<file path="config.mk">
export PLATFORM = ihp-sg13g2
export DESIGN_NAME = sc_lifeloss_ctrl
export DESIGN_NICKNAME = d
export VERILOG_FILES = /design/src/rtl/sc_lifeloss_ctrl.sv
export SDC_FILE = /design/constraint.sdc
export NUM_CORES = 1
export LEC_CHECK = 0
export ABC_CLOCK_PERIOD_IN_PS = 1520
export CAP_MARGIN = 20
export CORE_AREA = 25 25 88 91
export DETAILED_ROUTE_END_ITERATION = 10
export DIE_AREA = 0 0 113 116
export DONT_BUFFER_PORTS = 1
export GPL_TIMING_DRIVEN = 0
export PLACE_DENSITY = 0.74
export SLEW_MARGIN = 30
export SYNTH_ARGS = -nofsm -noshare
export SYNTH_HDL_FRONTEND = slang
export SYNTH_SLANG_ARGS = --single-unit
</file>
<file path="constraint.sdc">
create_clock -name SC_LIFELOSS_CLOCK_50 -period 1.52 [get_ports SC_LIFELOSS_CLOCK_50]
set_input_delay 0.228 -clock SC_LIFELOSS_CLOCK_50 [delete_from_list [all_inputs] [get_ports SC_LIFELOSS_CLOCK_50]]
set_output_delay 0.228 -clock SC_LIFELOSS_CLOCK_50 [all_outputs]
set_load 0.01 [all_outputs]
</file>
<file path="src/rtl/sc_lifeloss_ctrl.sv">
// Life-loss controller: detects a sustained frog/obstacle overlap, strobes one life
// decrement, then runs a timed invulnerability window or latches game over.
module sc_lifeloss_ctrl #(
    parameter int          DATAWIDTH_2   = 2,
    parameter int          DATAWIDTH_8   = 8,
    parameter logic [15:0] RESPAWN_TICKS = 16'd50000
) (
    input  logic                   SC_LIFELOSS_CLOCK_50,
    input  logic                   SC_LIFELOSS_RESET_InHigh,
    input  logic [DATAWIDTH_8-1:0] SC_LIFELOSS_FROG_InBUS,
    input  logic [DATAWIDTH_8-1:0] SC_LIFELOSS_CARS_InBUS,
    input  logic [DATAWIDTH_2-1:0] SC_LIFELOSS_LIVES_InBUS,
    input  logic                   SC_LIFELOSS_ENABLE_InHigh,
    output logic                   SC_LIFELOSS_CUENTA_OutLow,
    output logic                   SC_LIFELOSS_RESPAWN_OutHigh,
    output logic                   SC_LIFELOSS_INVULN_OutHigh,
    output logic                   SC_LIFELOSS_GAMEOVER_OutHigh,
    output logic [1:0]             SC_LIFELOSS_STATE_OutBUS
);

    typedef enum logic [1:0] {
        ST_PLAY     = 2'b00,
        ST_HIT      = 2'b01,
        ST_RESPAWN  = 2'b10,
        ST_GAMEOVER = 2'b11
    } state_t;

    state_t      state_reg;
    state_t      state_next;
    logic        filter_reg;
    logic        filter_next;
    logic [15:0] timer_reg;
    logic [15:0] timer_next;
    logic        respawn_reg;
    logic        respawn_next;
    logic        collision;
    logic        lives_zero;
    logic        lives_one;

    assign collision  = |(SC_LIFELOSS_FROG_InBUS & SC_LIFELOSS_CARS_InBUS);
    assign lives_zero = (SC_LIFELOSS_LIVES_InBUS == '0);
    assign lives_one  = (SC_LIFELOSS_LIVES_InBUS == DATAWIDTH_2'(1));

    always_ff @(posedge SC_LIFELOSS_CLOCK_50) begin
        if (SC_LIFELOSS_RESET_InHigh) begin
            state_reg   <= ST_PLAY;
            filter_reg  <= 1'b0;
            timer_reg   <= 16'd0;
            respawn_reg <= 1'b0;
        end else begin
            state_reg   <= state_next;
            filter_reg  <= filter_next;
            timer_reg   <= timer_next;
            respawn_reg <= respawn_next;
        end
    end

    always_comb begin
        state_next   = state_reg;
        filter_next  = 1'b0;
        timer_next   = timer_reg;
        respawn_next = 1'b0;
        case (state_reg)
            ST_PLAY: begin
                // A hit needs the overlap on two consecutive enabled edges; a paused game holds.
                if (SC_LIFELOSS_ENABLE_InHigh) begin
                    filter_next = collision;
                    if (lives_zero) begin
                        state_next = ST_GAMEOVER;
                    end else if (collision && filter_reg) begin
                        state_next = ST_HIT;
                    end
                end
            end
            ST_HIT: begin
                if (lives_one) begin
                    state_next = ST_GAMEOVER;
                end else begin
                    state_next   = ST_RESPAWN;
                    timer_next   = RESPAWN_TICKS - 16'd1;
                    respawn_next = 1'b1;
                end
            end
            ST_RESPAWN: begin
                if (SC_LIFELOSS_ENABLE_InHigh) begin
                    if (timer_reg == 16'd0) begin
                        state_next = ST_PLAY;
                    end else begin
                        timer_next = timer_reg - 16'd1;
                    end
                end
            end
            default: begin
                state_next = ST_GAMEOVER;
            end
        endcase
    end

    // Every output is either a register or a pure decode of the state register.
    assign SC_LIFELOSS_CUENTA_OutLow    = (state_reg != ST_HIT);
    assign SC_LIFELOSS_RESPAWN_OutHigh  = respawn_reg;
    assign SC_LIFELOSS_INVULN_OutHigh   = (state_reg == ST_RESPAWN);
    assign SC_LIFELOSS_GAMEOVER_OutHigh = (state_reg == ST_GAMEOVER);
    assign SC_LIFELOSS_STATE_OutBUS     = state_reg;

endmodule

</file>
Yosys cells after proc, flatten, opt, wreduce, memory -nomap -nowiden
Cells that the tools add are included.
{ "word_totals": {"ff_bits": 20, "in_bits": 21, "output_inout_bits": 6, "wordCells": 42} }
{ "op_classes": {"n_addsub": 1, "n_eq_ne": 11, "n_mux": 12, "n_bitwise": 4, "n_reduce_logical": 10} }
{ "op_table": {"columns": ["operator", "n"], "rows": [
  ["2-to-1 mux 16 bit", 3],
  ["case mux 16 bit (2 select lines)", 1],
  ["logical NOT 16 bit", 1],
  ["subtractor 16 x 1 -> 16 bit (second input constant)", 1],
  ["2-to-1 mux 2 bit", 5],
  ["AND 8 bit", 1],
  ["!= test 2 bit (second input constant)", 4],
  ["AND reduction 4 bit", 2],
  ["OR reduction 8 bit", 1],
  ["case mux 2 bit (3 select lines)", 1],
  ["equality test 2 x 1 -> 1 bit (second input constant)", 2],
  ["equality test 2 bit (second input constant)", 2],
  ["logical NOT 2 bit", 2],
  ["!= test 2 x 1 -> 1 bit (second input constant)", 2],
  ["!= test 3 bit (second input constant)", 1],
  ["inverter 1 bit", 3],
  ["OR reduction 3 bit", 1],
  ["2-to-1 mux 1 bit", 2],
  ["nonzero test 2 bit", 1],
  ["OR reduction 2 bit", 1],
  ["logical AND 1 bit", 1]
]} }

Longest topological paths before layout
Gate-level depths: netlist of run 1.
{ "logic_depth": {"ltp_word": 7, "ltp_mapped": 8, "mapped_depth_nobuf": 7} }

Least setup slack after synthesis of run 1
OpenSTA, ideal clock, no wires.
{ "synth_timing": {"path_kind": "register to register", "startpoint": "reg timer_reg[1]", "endpoint": "reg timer_reg[14]", "setup_ps": 119, "arrival_ps": 1039, "required_time_ps": 1401, "slack_ps": 362, "path_stages_with_launch": 7, "path_buffers": 1, "synth_period_minus_slack_ps": 1158, "path_cell_list": "dfrbpq_1 > nor3_2 > and4_2 > a21o_1 > buf_2 > nand2_1 > a21o_1"} }
{ "synth_between": {"elab_chain_len": 4, "elab_cells_between_ends": 7, "classes_between": "1 x add/sub; 1 x eq/ne; 3 x mux; 2 x reduce/logical"} }
{ "synth_rtl": {"columns": ["element", "line", "text"], "rows": [
  ["start, declared", "32", "logic [15:0] timer_reg;"],
  ["start signal, assigned", "53", "timer_reg <= timer_next;"],
  ["subtractor 16 x 1 -> 16 bit", "89", "timer_next = timer_reg - 16'd1;"],
  ["2-to-1 mux 16 bit", "86", "if (timer_reg == 16'd0) begin"],
  ["2-to-1 mux 16 bit", "85", "if (SC_LIFELOSS_ENABLE_InHigh) begin"],
  ["case mux 16 bit (2 select lines)", "63", "case (state_reg)"]
]} }
Several ways; a longest one is shown, not always the timed one. The select of a mux whose other input is x is not followed.
A chain may end at the register's enable or synchronous reset.

Worst setup path after layout of run 1
{ "layout_timing": {"startpoint": "reg timer_reg[1]", "endpoint": "reg timer_reg[2]"} }
The elaborated chain is that of the path after synthesis.

==> flow_summary.yaml, run 1 <==
run_status:
  status: "finished, final reports clean"
timing:
  finalSetupTns_ns: 0
  drv_slew: 0
  relSlewSlack: 0.861
  finalSetupViolCount: 0
  rsz0062_at_grt: "no"
  fin_worst_skew_ns: 0.00134
  finalHoldViolCount: 0
  drv_fanout: 0
  layout_min_cycle_time_ns: 1.40
  fmax_mhz: 714
  max_slew.worst_pin.slew_ns: 0.349
  period_share: 0.922
floorplan:
  fp.dieH_um: 116
  taps: 0
  core_um2: 4010
  die_w_um: 113
  pin_count: 27
  dieArea_um2: 13100
  initial_core_util: 0.546
  rows: 17
grt:
  grt_use_total: 0.0496
  grt_start_max_net_pins: 9
  grt_pass1_wl_um: 7190
  antenna_found_initial: 0
  first_global_vias: 1176
  grt.overflow.total: 0
critical_path:
  crit_type: "register to register"
  worstPathArrival_ns: 1.46
  cp-start-kind: "register"
  critPathRequiredTime_ns: 1.58
  reg2reg_slack_ns: 0.12
  r2r_end: "timer_reg[2]"
  r2r_cells: 7
  cp-end-kind: "register"
  cp_max_fo: 8
  r2r-start: "timer_reg[1]"
pwr:
  power_frac_seq: 0.625
  power_frac_comb: 0.241
  p_sw_frac: 0.255
  internal_power_uw: 967
  clkPwrFrac: 0.133
  p_switching_uw: 331
  leakagePower_nw: 108
  ir_worst_vdd_uv: 3760
  p_per_area_nw_per_um2: 536
synthesis:
  ys_top_cells_by_area: "dfrbpq_1 (45%), nor3_1 (6.2%), a21oi_1 (5.0%), o21ai_1 (4.6%), nor2_1 (3.3%)"
  synth_warnings: 1
  ys_ff_latch: 20
  ys_seq_area_frac: 0.447
  ys_types: 30
  avgSynthCellArea_um2: 15.2
  syn_inst: 144
  synth_top_area_cell: "dfrbpq_1"
  yosysTopAreaCellShare: 0.447
  syn_area_um2: 2190
detailed_routing:
  drc_errors: 0
  drtIter0Drc: 76
  first_pass_iters: 4
  wirelength_um: 4400
  wl_metal2_um: 2120
  viasPerCell: 6.61
  ant_nets: 0
  dr_wl_metal4_um: 203
  routedWlPerCell_um: 25.3
  dr_wl_metal3_um: 2080
  vias: 1150
placed_design:
  post-dp-hpwl_um: 3540
  io_buffer_count: 0
  place_area_um2: 2370
  globalplace.congestion: 0.594
run:
  maxCapViolCount: 0
cts:
  cts_setup_buffers: 0
  cts-root-buf: "buf_2"
  clockBufferDepth: 2
  cts_tree: "done"
  numClockSinks: 20
  clock_latency_ns: 0.19
  htreeDepth: 2
  clkTransAtPathRegs_ns: 0.06
  cts_made_buffers: 5
finish:
  layout-drive-gt1-share: 0.0977
  area_delta_synth_final_pct: 10.7
  mostFrequentLayoutCells: "dfrbpq_1 (20), tiehi (20), nor3_1 (15)"
  antennaDiodeCount: 0
  largest_reg_flops: 16
  final_area_um2: 2420
  nNetsFinal: 197
hold_path:
  holdPathEnd: "filter_reg"
  holdPathStages: 1
  holdCritStartpoint: "SC_LIFELOSS_ENABLE_InHigh"
  hold_class: "input port to register"
-- power groups by stage --
stage,Sequential (mW),Clock [mW],Combinational [mW]
floorplan,0.813,0,0.245
global placement,0.822,0,0.292
detailed placement,0.824,0,0.305
CTS,0.811,0.183,0.308
global route,0.817,0.204,0.353
finish,0.812,0.173,0.313
-- Yosys cell counts, drive strengths merged --
cell type / instances
a21o: 2
a21oi: 13
a221oi: 3
a22oi: 6
and2: 2
and3: 5
and4: 4
buf: 3
dfrbpq: 20
inv: 8
nand2: 8
nand2b: 6
nand3: 5
nand3b: 1
nand4: 3
nor2: 10
nor2b: 3
nor3: 18
nor4: 6
o21ai: 11
or2: 3
or3: 2
or4: 1
tiehi: 1
-- cells by family (layout without fill, tap and decap cells) --
kind of cell    Yosys count  in the layout  share of synthesized area
compound gates           35             35                      0.163
buf+inv                  11             22                     0.0315
other cells               1             20                    0.00331
simple gates             77             77                      0.355
flops                    20             20                      0.447
-- stage by stage --
step	setup slack [ns]	utilization	hold slack, ns	std cells	power, mW
floorplan	0.362	-	0.284	163	1.06
global placement	0.145	0.581	0.305	163	1.11
detailed placement	0.0388	0.591	0.309	169	1.13
CTS	0.0142	0.603	0.124	174	1.30
global route	0.00251	0.605	0.107	174	1.37
finish	0.119	0.605	0.132	174	1.30
-- how the worst max path moves through the flow --
stage / start / slack (ns) / cells past startpoint / end
floorplan: timer_reg[1] / 0.36 / 6 / timer_reg[14]
global placement: SC_LIFELOSS_STATE_OutBUS[1] / 0.14 / 7 / timer_reg[5]
detailed placement: SC_LIFELOSS_STATE_OutBUS[1] / 0.04 / 8 / timer_reg[5]
CTS: SC_LIFELOSS_STATE_OutBUS[1] / 0.01 / 8 / timer_reg[5]
global route: timer_reg[6] / 0.003 / 6 / timer_reg[3]
finish: timer_reg[1] / 0.12 / 7 / timer_reg[2]
-- worst max-delay path: stages, from the launching register on --
cell and delay (ns):
dfrbpq_1 0.23, nor3_2 0.14, buf_2 0.15, and4_2 0.22, a21oi_2 0.09, buf_1 0.16
and4_1 0.14, nor4_2 0.14
-- repair_timing --
action                                  4_1_cts  5_1_grt
resized for setup                             0        3
hold buffers                                  0        0
endpoints found under the setup margin        0        8
-- area by class of cell --
class,count,area [µm²]
Tie cell,20,145
Inverter,8,43.5
Buffer,3,25.4
Timing Repair Buffer,6,47.2
Fill cell,215,1590
Sequential cell,20,980
Clock buffer,5,45.4
Multi-Input combinational cell,112,1140
-- routing by layer --
metal | GRT usage | part of all wire
Metal3 | 0.0801 | 0.47
Metal5 | 0 | 0
Metal2 | 0.118 | 0.48
Metal4 | 0.00387 | 0.046
No activity file was read; power rests on OpenSTA's default activity.
==> inputs of run 2 (changes only) <==
--- a/config.mk
+++ b/config.mk
@@ -5,9 +5,10 @@
 export SDC_FILE = /design/constraint.sdc
 export NUM_CORES = 1
 export LEC_CHECK = 0
-export ABC_CLOCK_PERIOD_IN_PS = 1520
+export ABC_CLOCK_PERIOD_IN_PS = 1700
 export CAP_MARGIN = 20
 export CORE_AREA = 25 25 88 91
+export CTS_BUF_LIST = sg13g2_buf_2 sg13g2_buf_4 sg13g2_buf_8
 export DETAILED_ROUTE_END_ITERATION = 10
 export DIE_AREA = 0 0 113 116
 export DONT_BUFFER_PORTS = 1
==> constraint.sdc (replaced) <==
create_clock -name SC_LIFELOSS_CLOCK_50 -period 1.7 [get_ports SC_LIFELOSS_CLOCK_50]
set_input_delay 0.255 -clock SC_LIFELOSS_CLOCK_50 [delete_from_list [all_inputs] [get_ports SC_LIFELOSS_CLOCK_50]]
set_output_delay 0.255 -clock SC_LIFELOSS_CLOCK_50 [all_outputs]
set_load 0.01 [all_outputs]
==> run 2 against run 1 <==
- combinational power fell by 12%
- via count barely moved
- critical path depth rose by 2
- count of clock-buffer cells in the layout did not move
- non-clock buffer count did not move
- worst setup slack improved by 0.088 ns
- final cell count did not move
- critical endpoint is now timer_reg[5]
==> flow_summary.yaml, run 2 (synthesis gave the netlist of run 1 again) <==
cts:
  cts_made_buffers: 5
  numClockSinks: 20
  clockBufferDepth: 2
  cts-root-buf: "buf_2"
  clock_latency_ns: 0.19
  holdBufCountCts: 0
  cts_tree: "done"
  cts_setup_buffers: 0
  htreeDepth: 2
  cts_resized: 0
  clkTransAtPathRegs_ns: 0.06
floorplan:
  taps: 0
  initial_core_util: 0.546
  core_um2: 4010
  dieArea_um2: 13100
  fp.dieH_um: 116
  rows: 17
  die_w_um: 113
  pin_count: 27
detailed_routing:
  dr_wl_metal4_um: 140
  wl_metal2_um: 2190
  first_pass_iters: 4
  drtIter0Drc: 62
  wirelength_um: 4400
  drc_errors: 0
  ant_nets: 0
  vias: 1151
  dr_wl_metal3_um: 2070
  routedWlPerCell_um: 25.3
  viasPerCell: 6.61
grt:
  antenna_found_initial: 0
  grt_start_max_net_pins: 9
  grt_pass1_wl_um: 7190
  grt.overflow.total: 0
  first_global_vias: 1176
  grt_use_total: 0.0496
critical_path:
  crit_type: "register to register"
  cp_slowest_cell: "dfrbpq_1"
  r2r_end: "timer_reg[5]"
  r2r-start: "SC_LIFELOSS_STATE_OutBUS[0]"
  worstPathArrival_ns: 1.56
  r2r_cells: 9
  cp_cell_sequence: "inv_1, nand2_1, inv_1, buf_1, buf_1, nand4_1, a21oi_1, o21ai_1, a21oi_1"
  cp-start-kind: "register"
  cpPeakStageDelay_ns: 0.24
  worstSetupStartpoint: "SC_LIFELOSS_STATE_OutBUS[0]"
  cp-end-kind: "register"
  reg2reg_slack_ns: 0.21
  critPathRequiredTime_ns: 1.77
  cp_max_fo: 8
  endpoint: "timer_reg[5]"
finish:
  antennaDiodeCount: 0
  final_area_um2: 2420
  largest_reg_flops: 16
  layout-drive-gt1-share: 0.0805
  nNetsFinal: 197
  fillers: 213
  mostFrequentLayoutCells: "dfrbpq_1 (20), tiehi (20), nor3_1 (15)"
  multi_input_area_um2: 1130
  seqCellArea_um2: 980
  area_delta_synth_final_pct: 10.4
timing:
  drv_slew: 0
  finalSetupTns_ns: 0
  finalHoldViolCount: 0
  rsz0062_at_grt: "no"
  layout_min_cycle_time_ns: 1.49
  max_slew.worst_pin.slew_ns: 0.335
  period_share: 0.878
  fmax_mhz: 670
  fin_worst_skew_ns: 0.000487
  finalSetupViolCount: 0
  relSlewSlack: 0.866
  drv_fanout: 0
run_status:
  status: "finished, final reports clean"
placed_design:
  io_buffer_count: 0
  globalplace.congestion: 0.594
  place_area_um2: 2370
  post-dp-hpwl_um: 3540
hold_path:
  hold_class: "input port to register"
pwr:
  p_per_area_nw_per_um2: 479
  leakagePower_nw: 108
  ir_worst_vdd_uv: 3380
run:
  maxCapViolCount: 0
==> run 2: changes by cell type in the layout (fill, tap and decap cells not counted) <==
cell / change
buf_2: -2
nand2_2: -1
buf_1: +2
nand2_1: +1
==> run 2: routing by layer <==
metal / up-vias / track usage / part of all wire
Metal3: 28 / 0.0801 / 0.47
Metal5: - / 0 / 0
Metal1: 591 / - / -
Metal4: 0 / 0.00387 / 0.032
Metal2: 532 / 0.118 / 0.50
==> run 2: worst min-delay path by stage <==
stage | from | to | slack [ns] | cells after the start
CTS | SC_LIFELOSS_ENABLE_InHigh | filter_reg | 0.15 | 1
floorplan | timer_reg[7] | timer_reg[7] | 0.28 | 2
detailed placement | timer_reg[7] | timer_reg[7] | 0.31 | 2
finish | SC_LIFELOSS_ENABLE_InHigh | filter_reg | 0.16 | 1
global placement | timer_reg[7] | timer_reg[7] | 0.31 | 2
global route | SC_LIFELOSS_ENABLE_InHigh | filter_reg | 0.13 | 1
==> run 2: through the flow <==
step                instances  hold WS (ns)  setup WS (ns)  total power [mW]   util
floorplan                 163         0.284          0.542             0.947      -
global placement          163         0.305          0.325             0.996  0.581
detailed placement        169         0.309          0.219              1.01  0.591
CTS                       174         0.151          0.194              1.16  0.603
global route              174         0.134         0.0480              1.23  0.603
finish                    174         0.156          0.207              1.16  0.603
==> run 2: final cells by class <==
| cell class | count | area share |
|---|---|---|
| sequential | 20 | 0.405 |
| buffer | 3 | 0.0105 |
| tie | 20 | 0.0601 |
| multi-input combinational | 112 | 0.469 |
| inverter | 8 | 0.0180 |
| clock buffer | 5 | 0.0188 |
| timing repair buffer | 6 | 0.0180 |
==> run 2: where the power goes <==
group	internal [mW]	switching, mW
Combinational	0.109	0.167
Sequential	0.694	0.0314
Clock	0.0585	0.0974
Total	0.862	0.296
==> run 2: worst max-delay path: cells and delay by family, from the launching register on <==
| family | cells | cell delay [ns] |
|---|---|---|
| buffers and inverters | 4 | 0.52 |
| AO/OA/AOI/OAI | 3 | 0.28 |
| AND/OR/NAND/NOR | 2 | 0.32 |
| flip-flops | 1 | 0.24 |
